$ cat src/rtl/image_ram_writer.sv
// Write-side sequencer for the dual-port image RAM: streams one frame of DEPTH pixels into addresses 0..DEPTH-1.
// Optional IMG_WR_CHECKSUM_EN adds a running modulo-2**DATA_W checksum output of the accepted pixels.
module image_ram_writer #(
  parameter int DATA_W = 8,
  parameter int ADDR_W = 4,
  parameter int DEPTH  = 16
) (
  input  logic              clock,
  input  logic              reset_n,
  input  logic              start,
  input  logic              s_valid,
  input  logic [DATA_W-1:0] s_data,
  output logic              s_ready,
  output logic [ADDR_W-1:0] wraddress,
  output logic [DATA_W-1:0] data,
  output logic              we,
  output logic              busy,
  output logic              done
`ifdef IMG_WR_CHECKSUM_EN
  ,
  output logic [DATA_W-1:0] checksum
`endif
);

  typedef enum logic [1:0] {IDLE, WRITE, DONE} state_t;

  localparam logic [ADDR_W-1:0] LAST = ADDR_W'(DEPTH - 1);

  state_t            state, state_nxt;
  logic [ADDR_W-1:0] cnt;
  logic              accept;
  logic              last;

  assign accept = s_valid & s_ready;
  assign last   = accept && (cnt == LAST);

  always_ff @(posedge clock or negedge reset_n) begin
    if (!reset_n) state <= IDLE;
    else          state <= state_nxt;
  end

  always_comb begin
    state_nxt = state;
    s_ready   = 1'b0;
    busy      = 1'b1;
    done      = 1'b0;
    case (state)
      IDLE: begin
        busy = 1'b0;
        if (start) state_nxt = WRITE;
      end
      WRITE: begin
        s_ready = 1'b1;
        if (last) state_nxt = DONE;
      end
      // final pixel's write lands in this cycle, so done lines up with the last we
      DONE: begin
        done      = 1'b1;
        state_nxt = IDLE;
      end
      default: state_nxt = IDLE;
    endcase
  end

  always_ff @(posedge clock or negedge reset_n) begin
    if (!reset_n) begin
      we        <= 1'b0;
      wraddress <= '0;
      data      <= '0;
      cnt       <= '0;
    end else begin
      we <= accept;
      if (accept) begin
        wraddress <= cnt;
        data      <= s_data;
        cnt       <= last ? '0 : cnt + 1'b1;
      end
    end
  end

`ifdef IMG_WR_CHECKSUM_EN
  always_ff @(posedge clock or negedge reset_n) begin
    if (!reset_n)                    checksum <= '0;
    else if (state == IDLE && start) checksum <= '0;
    else if (accept)                 checksum <= checksum + s_data;
  end
`endif

endmodule

$ cat config.mk
export PLATFORM = ihp-sg13g2
export DESIGN_NAME = image_ram_writer
export DESIGN_NICKNAME = d
export VERILOG_FILES = /design/src/rtl/image_ram_writer.sv
export SDC_FILE = /design/constraint.sdc
export NUM_CORES = 1
export LEC_CHECK = 0
export ABC_AREA = 1
export BUFFER_PORTS_ARGS = -buffer_cell sg13g2_buf_2
export CORE_AREA = 18 18 81 84
export CTS_BUF_LIST = sg13g2_buf_16
export DETAILED_ROUTE_END_ITERATION = 12
export DIE_AREA = 0 0 99 102
export PLACE_DENSITY_LB_ADDON = 0.1
export SLEW_MARGIN = 20
export SYNTH_ARGS = -nofsm -noshare
export SYNTH_HDL_FRONTEND = slang
export SYNTH_SLANG_ARGS = --single-unit
export TNS_END_PERCENT = 20
$ cat constraint.sdc
create_clock -name clock -period 1.7 [get_ports clock]
set_clock_uncertainty 0.05 [all_clocks]
set_input_delay 0.085 -clock clock [delete_from_list [all_inputs] [get_ports clock]]
set_output_delay 0.085 -clock clock [all_outputs]
set_load 0.03 [all_outputs]
==> results.json, run 1 <==
{
  "status": "complete, no violations",
  "tightest_slew_ns": 0.246,
  "grt_max_degree": 9,
  "power_leakage_uw": 0.142,
  "syn-cell-area_um2": 1500,
  "synth-compound-area-share_pct": 7.26,
  "die_h_um": 102,
  "grt_pass1_vias": 653,
  "fanout_violations": 0,
  "wire_per_inst_um": 20.3,
  "p_per_area_nw_per_um2": 980,
  "relSlewSlack_pct": 90.2,
  "yosysUniqueCellTypes": 13,
  "rrSetupSlack_ns": 0.70,
  "min-delay-path-class": "in -> reg",
  "synth_comb_area_leader": "simple AND/OR/NAND/NOR gates",
  "multi_input_area_um2": 406,
  "grt-ovfl-total": 0,
  "numPlacedInstances": 116,
  "drt_iter0_markers": 10,
  "final-setup-viol-count": 0,
  "postCtsSetupBuffers": 0,
  "crit_type": "reg -> reg",
  "cts-root-buf": "buf_16",
  "stdcell_count": 122,
  "synth-seq-area-share_pct": 62.0,
  "critPathMaxFanout": 7,
  "r2r_start": "state[1]$_DFFE_PN0P_",
  "core_area_um2": 4010,
  "gp_congestion": 0.458,
  "clk_path_buf_depth": 2,
  "hold_buffers": 0,
  "tns_ns": 0,
  "finalCriticalPeriod_ns": 1.00,
  "totalWireLength_mm": 2.47,
  "min-delay-start": "s_data[5]",
  "via_per_inst": 5.04,
  "reg2regPathDepth": 7,
  "layout_common_cells": "buf_2 (27), nand2_1 (19), dfrbpq_1 (19)",
  "rsz0062_at_grt": "no",
  "rows": 17,
  "synth-xor-area-share_pct": 0.967,
  "hold_depth": 3,
  "taps": 0,
  "ant_nets": 0,
  "fin_crit_sh_pct": 58.9,
  "drv_slew": 0,
  "ios": 28,
  "r2r-end": "data[3]$_DFFE_PN0P_",
  "crit_arrival_ns": 0.95,
  "fmax_mhz": 998,
  "pre_cts_slack_ns": 0.699,
  "synthSimpleGateAreaFrac_pct": 18.9,
  "tritoncts": "done",
  "final.setup.worst_slack_ns": 0.698,
  "nNetsFinal": 135,
  "fillCellCount": 237,
  "diodes": 0,
  "first_pass_iters": 2,
  "hold_end": "data[5]$_DFFE_PN0P_",
  "syn_area_per_cell_um2": 17.4,
  "syn_nets": 98,
  "vias": 615,
  "dp_hpwl_mm": 1.91,
  "die_area_um2": 10100,
  "drive_above_1_share_pct": 31.1,
  "finalHoldViolCount": 0,
  "irDropWorstVdd_mv": 6.48,
  "die-width_um": 99,
  "start_util_pct": 37.4,
  "postSynthCellCount": 86,
  "cts_inserted_buffers": 5,
  "io_buffers": 27,
  "end_kind": "flop",
  "grt.total_usage_pct": 3.94,
  "clk_latency_ns": 0.13,
  "synth_mux_area_share_pct": 0,
  "grt_pass1_wl_mm": 3.98,
  "clk_pin_slew_ns": 0.02,
  "regArea_um2": 931,
  "cts_resized": 0,
  "required_ns": 1.65,
  "cts-htree-levels": 2,
  "clock-sinks": 19,
  "final_common_cell": "buf_2",
  "worst_setup_path_start_kind": "flop",
  "antenna_found_initial": 0,
  "area_growth_pct": 30.0,
  "synth_seq_cells": 19,
  "ys_warn_count": 1,
  "cap_viol_max_count": 0,
  "drcViolationCount": 0
}
-- cells in the mapped netlist --
cell	instances	area (um2)
buf_8	3	70.8
nor2b_2	1	12.7
inv_4	1	10.9
a21oi_1	3	27.2
nand2b_1	1	9.07
xor2_1	1	14.5
nand2_2	4	43.5
o21ai_1	9	81.6
nor2_1	6	43.5
nand3_1	4	36.3
inv_1	15	81.6
nand2_1	19	138
dfrbpq_1	19	931
-- layout make-up --
class / instances / share of cell area (%)
multi-input combinational: 48 / 20.8
timing repair buffer: 33 / 14.8
clock inverter: 1 / 0.279
sequential: 19 / 47.7
clock buffer: 5 / 11.6
inverter: 16 / 4.74
-- worst max-delay path by stage --
stage | from | endpoint | slack (ns) | cells after the start
final | state[1]$_DFFE_PN0P_ | data[3]$_DFFE_PN0P_ | 0.70 | 7
after global routing | state[1]$_DFFE_PN0P_ | data[3]$_DFFE_PN0P_ | 0.59 | 7
after CTS | state[1]$_DFFE_PN0P_ | data[3]$_DFFE_PN0P_ | 0.68 | 7
after detailed placement | state[0]$_DFFE_PN0P_ | data[3]$_DFFE_PN0P_ | 0.70 | 6
after global placement | state[0]$_DFFE_PN0P_ | data[1]$_DFFE_PN0P_ | 0.73 | 6
after floorplan | state[1]$_DFFE_PN0P_ | cnt[3]$_DFFE_PN0P_ | 0.92 | 7
-- layer usage --
| metal | routed length (um) | GRT usage (%) | up-vias | share of wire [%] |
|---|---|---|---|---|
| Metal2 | 1430 | 10.1 | 264 | 58 |
| Metal1 | - | - | 351 | - |
| Metal5 | 0 | 0 | - | 0 |
| Metal3 | 1050 | 6.09 | 0 | 42 |
| Metal4 | 0 | 0 | 0 | 0 |
-- critical path: stages, from the launching register on --
cell	delay [ns]
dfrbpq_1	0.18
inv_4	0.04
nand2_2	0.06
nor2b_2	0.09
buf_1	0.16
buf_1	0.17
nand2_1	0.08
o21ai_1	0.04
-- sequential cells by signal (all words and copies together) (netlist names) --
signal and cells:
data 8, we 1, wraddress 4, state 2, cnt 4
-- power by group --
group / switching (uW) / internal, uW
registers: 56.4 / 839
logic: 286 / 154
clock network: 147 / 429
-- through the flow --
step                area [um2]  hold WS (ns)  power, uW  util (%)
CTS                       1950        0.0591       1930      48.6
finish                    1950        0.0659       1910      48.6
global placement          1720         0.203       1350      42.9
floorplan                 1500         0.132       1220         -
detailed placement        1720         0.206       1350      42.9
global route              1950        0.0662       2010      48.6
-- cell families after synthesis --
logic type / count (synthesis)
AND/OR/NAND/NOR: 35
flip-flops: 19
buffers and inverters: 19
AO/OA/AOI/OAI: 12
XOR/XNOR: 1
(Power assumes the default switching activity.)
==> run 2: changes to the inputs <==
==> constraint.sdc (replaced) <==
create_clock -name clock -period 0.8 [get_ports clock]
set_clock_uncertainty 0.05 [all_clocks]
set_input_delay 0.04 -clock clock [delete_from_list [all_inputs] [get_ports clock]]
set_output_delay 0.04 -clock clock [all_outputs]
set_load 0.03 [all_outputs]
==> run 2 against run 1 <==
First-iteration DRC count increased to 4.1 times the previous value. Total power increased by 120%. Die area unchanged. Combinational power increased to 2.6 times the previous value. Final area increased by 9.1%. The run now ends with negative setup slack unresolved. Maximum frequency increased by 24%. Wire length increased by 4.7%. Critical endpoint is now cnt[2]$_DFFE_PN0P_. Largest power group unchanged. Sequential share of layout area decreased by 3.9 points. Sequential power increased by 110%.
==> results.json, run 2 (same netlist as run 1, synthesis figures left out) <==
{
  "status": "complete, but fails checks",
  "violations": "negative setup slack",
  "cap_viol_max_count": 0,
  "internal_power_uw": 3180,
  "die_h_um": 102,
  "crit_arrival_ns": 0.77,
  "drcViolationCount": 0,
  "cts-root-buf": "buf_16",
  "relSlewSlack_pct": 95.2,
  "clk_path_buf_depth": 2,
  "final_common_cell": "buf_2",
  "antenna_found_initial": 0,
  "drt_iter0_markers": 41,
  "p_seq_share_pct": 44.5,
  "end_kind": "flop",
  "final-setup-viol-count": 1,
  "crit_type": "reg -> reg",
  "nNetsFinal": 142,
  "fanout_violations": 0,
  "gp_congestion": 0.459,
  "p_sw_share_pct": 25.5,
  "required_ns": 0.76,
  "diodes": 0,
  "finalHoldViolCount": 0,
  "worstSetupEndpoint": "cnt[2]$_DFFE_PN0P_",
  "cts-htree-levels": 2,
  "fillCellCount": 229,
  "path_common_cell": "nand2_2",
  "grt_pass1_wl_mm": 4.03,
  "grt.total_usage_pct": 3.91,
  "fin_crit_sh_pct": 101,
  "drive_above_1_share_pct": 39.5,
  "cts_inserted_buffers": 5,
  "grt_pass1_vias": 663,
  "die-width_um": 99,
  "power_leakage_uw": 0.135,
  "min-delay-start": "s_data[0]",
  "io_buffers": 27,
  "area_growth_pct": 41.8,
  "critPathMaxFanout": 8,
  "taps": 0,
  "via_per_inst": 4.80,
  "first_pass_iters": 4,
  "ant_nets": 0,
  "stdcell_count": 129,
  "grt_max_degree": 9,
  "p_sw_uw": 1090,
  "rrSetupSlack_ns": -0.005,
  "worst_setup_path_start_kind": "flop",
  "pre_cts_slack_ns": -0.0634,
  "rsz0062_at_grt": "yes",
  "combPwrFrac_pct": 27.0,
  "layout_common_cells": "buf_2 (29), dfrbpq_1 (18), inv_1 (16)",
  "p_total_uw": 4270,
  "tritoncts": "done",
  "grt-ovfl-total": 0,
  "totalWireLength_mm": 2.59,
  "finalCriticalPeriod_ns": 0.805,
  "ios": 28,
  "clkPwrFrac_pct": 28.5,
  "clock-sinks": 19,
  "irDropWorstVdd_mv": 17.8,
  "die_area_um2": 10100,
  "largest_reg_flops": 8,
  "startpoint": "state[1]$_DFFE_PN0P_",
  "dp_hpwl_mm": 1.93,
  "min-delay-path-class": "in -> reg",
  "clk_latency_ns": 0.13,
  "slowest_delay_ns": 0.18,
  "vias": 619,
  "r2r-end": "cnt[2]$_DFFE_PN0P_",
  "hold_buffers": 0,
  "numPlacedInstances": 120,
  "reg2regPathDepth": 8,
  "core_area_um2": 4010,
  "utilization_pct": 53.1,
  "fmax_mhz": 1240,
  "p_per_area_nw_per_um2": 2010,
  "path_cells": "inv_4 > nand2_2 > nor2b_2 > buf_8 > buf_16 > nand2_2 > nand2_2 > nand2_1",
  "start_util_pct": 37.4,
  "clk_pin_slew_ns": 0.02,
  "final.setup.worst_slack_ns": -0.00525,
  "finalHoldWorstSlack_ns": 0.0212,
  "tightest_slew_ns": 0.122,
  "cpMaxStageDelayCell": "dfrbpq_2",
  "wire_per_inst_um": 20.1,
  "r2r_start": "state[1]$_DFFE_PN0P_",
  "drv_slew": 0,
  "rows": 17,
  "top_register": "data",
  "top_regs": "data x8, cnt x4, wraddress x4"
}
run 2: changes by cell type in the layout (fill, tap and decap cells not counted), moves of 2 or more:
| cell | previous run | this run |
|---|---|---|
| nand2_1 | 19 | 15 |
| buf_8 | 0 | 4 |
| buf_2 | 27 | 29 |
| nand2_2 | 4 | 8 |
run 2: power groups by stage:
stage | logic (uW) | clock network [uW] | registers, uW
final | 1150 | 1220 | 1900
after global routing | 1260 | 1290 | 1940
after CTS | 1110 | 1240 | 1900
after detailed placement | 1020 | 0 | 1910
after global placement | 1010 | 0 | 1900
after floorplan | 451 | 0 | 2130
run 2: stage by stage:
stage | TNS, ns | area [um2]
after global placement | -0.0610 | 1770
after global routing | -0.470 | 2130
after detailed placement | -0.417 | 1770
after CTS | 0 | 2080
after floorplan | 0 | 1500
final | -0.00525 | 2130
run 2: worst min path at each step:
| stage | endpoint | slack (ns) | cells past startpoint |
|---|---|---|---|
| after global routing | data[5]$_DFFE_PN0P_ | 0.02 | 3 |
| after detailed placement | data[6]$_DFFE_PN0P_ | 0.16 | 3 |
| after CTS | data[6]$_DFFE_PN0P_ | 0.02 | 3 |
| final | data[0]$_DFFE_PN0P_ | 0.02 | 3 |
| after floorplan | cnt[0]$_DFFE_PN0P_ | 0.09 | 0 |
| after global placement | data[0]$_DFFE_PN0P_ | 0.16 | 3 |
run 2: routing by layer:
layer / global-route usage (%) / routed length, um / vias to the layer above
Metal5: 0 / 0 / -
Metal4: 0 / 21 / 0
Metal3: 6.09 / 998 / 4
Metal2: 9.92 / 1570 / 252
Metal1: - / - / 363
run 2: final cells by class:
class	count	area, um2	area share, %
repair buffers	40	446	21.0
clock inverters	1	5.44	0.256
multi-input cells	48	425	19.9
clock buffers	5	227	10.7
flip-flops and latches	19	933	43.8
inverters	16	92.5	4.35
run 2: critical path, delay by kind of cell (launching register included):
family / cells / cell delay (ns)
buffers and inverters: 3 / 0.20
flip-flops: 1 / 0.18
AND/OR/NAND/NOR: 5 / 0.26
run 2: timing repair:
action	CTS	global route
setup buffers	1	2
pin swaps	0	3
resized for setup	7	5
endpoints found under the setup margin	13	17
==> run 3: changes to the inputs <==
--- a/config.mk
+++ b/config.mk
@@ -5,7 +5,6 @@
 export SDC_FILE = /design/constraint.sdc
 export NUM_CORES = 1
 export LEC_CHECK = 0
-export ABC_AREA = 1
 export BUFFER_PORTS_ARGS = -buffer_cell sg13g2_buf_2
 export CORE_AREA = 18 18 81 84
 export CTS_BUF_LIST = sg13g2_buf_16
==> run 3 against run 2 <==
The flow now finishes without violations. Sequential share of layout area is 3.6 points higher. Combinational power is 3% higher. Via count is 20% lower. Synthesized cell count is 43% lower. Global-route usage is 0.33 points lower. Register-to-register slack hardly changed. Die area stayed put. Clock power hardly changed. Largest cell class unchanged.
==> results.json, run 3 <==
{
  "grt-ovfl-total": 0,
  "drive_above_1_share_pct": 48.9,
  "synth_flop_cell": "dfrbpq_1",
  "synthTopCellsByArea": "dfrbpq_1 (68%), mux2_1 (11%), mux2_2 (5.8%)",
  "ys_top_cells_by_count": "dfrbpq_1 (19), mux2_1 (8), mux2_2 (4), xnor2_1 (4), and3_1 (2)",
  "synth_seq_cells": 19,
  "crit_type": "reg -> reg",
  "wire_per_inst_um": 25.3,
  "clk_path_buf_depth": 2,
  "vias": 496,
  "rows": 17,
  "status": "complete, no violations",
  "ys_warn_count": 1,
  "top_register": "data",
  "fin_crit_sh_pct": 99.4,
  "slowest_delay_ns": 0.18,
  "p_total_uw": 4380,
  "layout_common_cells": "buf_2 (29), dfrbpq_1 (18), mux2_1 (8)",
  "finalHoldViolCount": 0,
  "die_area_um2": 10100,
  "rsz0062_at_grt": "yes",
  "fanout_violations": 0,
  "first_pass_iters": 4,
  "postPlaceCellArea_um2": 1700,
  "stdcell_count": 94,
  "final-setup-viol-count": 0,
  "taps": 0,
  "postCtsSetupBuffers": 0,
  "worst_setup_path_start_kind": "flop",
  "min-delay-path-class": "in -> reg",
  "cap_viol_max_count": 0,
  "io_buffers": 27,
  "syn_nets": 61,
  "fmax_mhz": 1260,
  "ant_nets": 0,
  "totalWireLength_mm": 2.38,
  "postSynthCellCount": 49,
  "largest_reg_flops": 8,
  "critPathMaxFanout": 5,
  "yosysUniqueCellTypes": 17,
  "multi_input_area_um2": 410,
  "tightest_slew_ns": 0.114,
  "clk_latency_ns": 0.13,
  "grt_max_degree": 9,
  "syn-cell-area_um2": 1370,
  "cpMaxStageDelayCell": "dfrbpq_2",
  "tritoncts": "done",
  "cts-root-buf": "buf_16",
  "top_regs": "data x8, cnt x4, wraddress x4",
  "dp_hpwl_mm": 1.92,
  "area_growth_pct": 43.6,
  "crit_arrival_ns": 0.76,
  "synth_area_leader_cell": "dfrbpq_1",
  "end_kind": "flop",
  "drt_iter0_markers": 16,
  "drv_slew": 0,
  "relSlewSlack_pct": 95.4,
  "core_area_um2": 4010,
  "irDropWorstVdd_mv": 12.2,
  "via_per_inst": 5.28,
  "die_h_um": 102,
  "syn_area_per_cell_um2": 28.0,
  "synth-seq-area-share_pct": 67.9,
  "clock-sinks": 19,
  "cts-htree-levels": 2,
  "rrSetupSlack_ns": 0.005,
  "drcViolationCount": 0,
  "nNetsFinal": 105,
  "cts_inserted_buffers": 5,
  "path_cells": "nor2b_2 > nand2_2 > buf_8 > mux2_2",
  "clk_pin_slew_ns": 0.02,
  "antenna_found_initial": 0,
  "ios": 28,
  "diodes": 0,
  "fillCellCount": 218,
  "finalCriticalPeriod_ns": 0.795,
  "power_leakage_uw": 0.146,
  "synth.most_common_cell": "dfrbpq_1",
  "synth_top_area_share_pct": 67.9,
  "p_per_area_nw_per_um2": 2220,
  "grt.total_usage_pct": 3.58,
  "start_util_pct": 34.2,
  "final_area_um2": 1970,
  "gp_congestion": 0.476,
  "regArea_um2": 933,
  "numPlacedInstances": 86,
  "required_ns": 0.76,
  "grt_pass1_vias": 563,
  "die-width_um": 99,
  "grt_pass1_wl_mm": 3.66,
  "final_common_cell": "buf_2"
}
[run 3: routing by layer]
metal / up-vias / track usage, % / part of all wire, % / wire (um)
Metal1: 276 / - / - / -
Metal3: 0 / 5.24 / 46 / 1080
Metal2: 220 / 9.50 / 54 / 1300
Metal5: - / 0 / 0 / 0
Metal4: 0 / 0 / 0 / 0
[run 3: where the power goes]
part           internal, uW  switching, uW  total (uW)
clock                   919            311        1230
sequential             1830            129        1960
combinational           604            585        1190
[run 3: metrics by stage]
stage | utilization (%) | TNS (ns) | worst slack (ns) | hold slack [ns]
floorplan | - | -2.18 | -0.183 | 0.0870
finish | 49.0 | 0 | 0.00461 | 0.0412
global placement | 42.4 | 0 | 0.0200 | 0.168
global route | 49.0 | -0.314 | -0.0356 | 0.0439
detailed placement | 42.4 | 0 | 0.00525 | 0.175
CTS | 48.4 | 0 | 0.00142 | 0.0349
[run 3: layout make-up]
class / instances / share of cell area (%)
clock buffer: 5 / 11.5
clock inverter: 3 / 0.830
sequential: 19 / 47.4
multi-input combinational: 28 / 20.8
inverter: 1 / 0.277
timing repair buffer: 38 / 19.1
[run 3: cell families (layout without fill, tap and decap cells)]
family	Yosys count	count (layout)	synth area share (%)
flip-flops	19	19	67.9
buffers and inverters	2	47	2.12
multiplexers	12	12	16.4
AND/OR/NAND/NOR	12	12	9.27
XOR/XNOR	4	4	4.24
[run 3: what timing repair did]
action / in CTS / in global routing
setup endpoints to repair: 0 / 11
hold buffers: 0 / 0
gates resized for setup: 0 / 3
[run 3: worst max-delay path: cells and delay by family (launching register included)]
family / cells / cell delay [ns]
buffers and inverters: 1 / 0.10
flip-flops: 1 / 0.18
AND/OR/NAND/NOR: 2 / 0.22
multiplexers: 1 / 0.14
[run 3: final timing paths]
| check | startpoint | endpoint | cells past startpoint |
|---|---|---|---|
| max in group asynchronous | reset_n | data[4]$_DFFE_PN0P_ | 2 |
| setup / recovery | state[0]$_DFFE_PN0P_ | wraddress[1]$_DFFE_PN0P_ | 4 |
| setup reg to reg | state[0]$_DFFE_PN0P_ | wraddress[1]$_DFFE_PN0P_ | 4 |
| min in group asynchronous | reset_n | cnt[3]$_DFFE_PN0P_ | 1 |
| hold / removal | start | state[0]$_DFFE_PN0P_ | 3 |
| hold reg to reg | data[2]$_DFFE_PN0P_ | data[2]$_DFFE_PN0P_ | 1 |
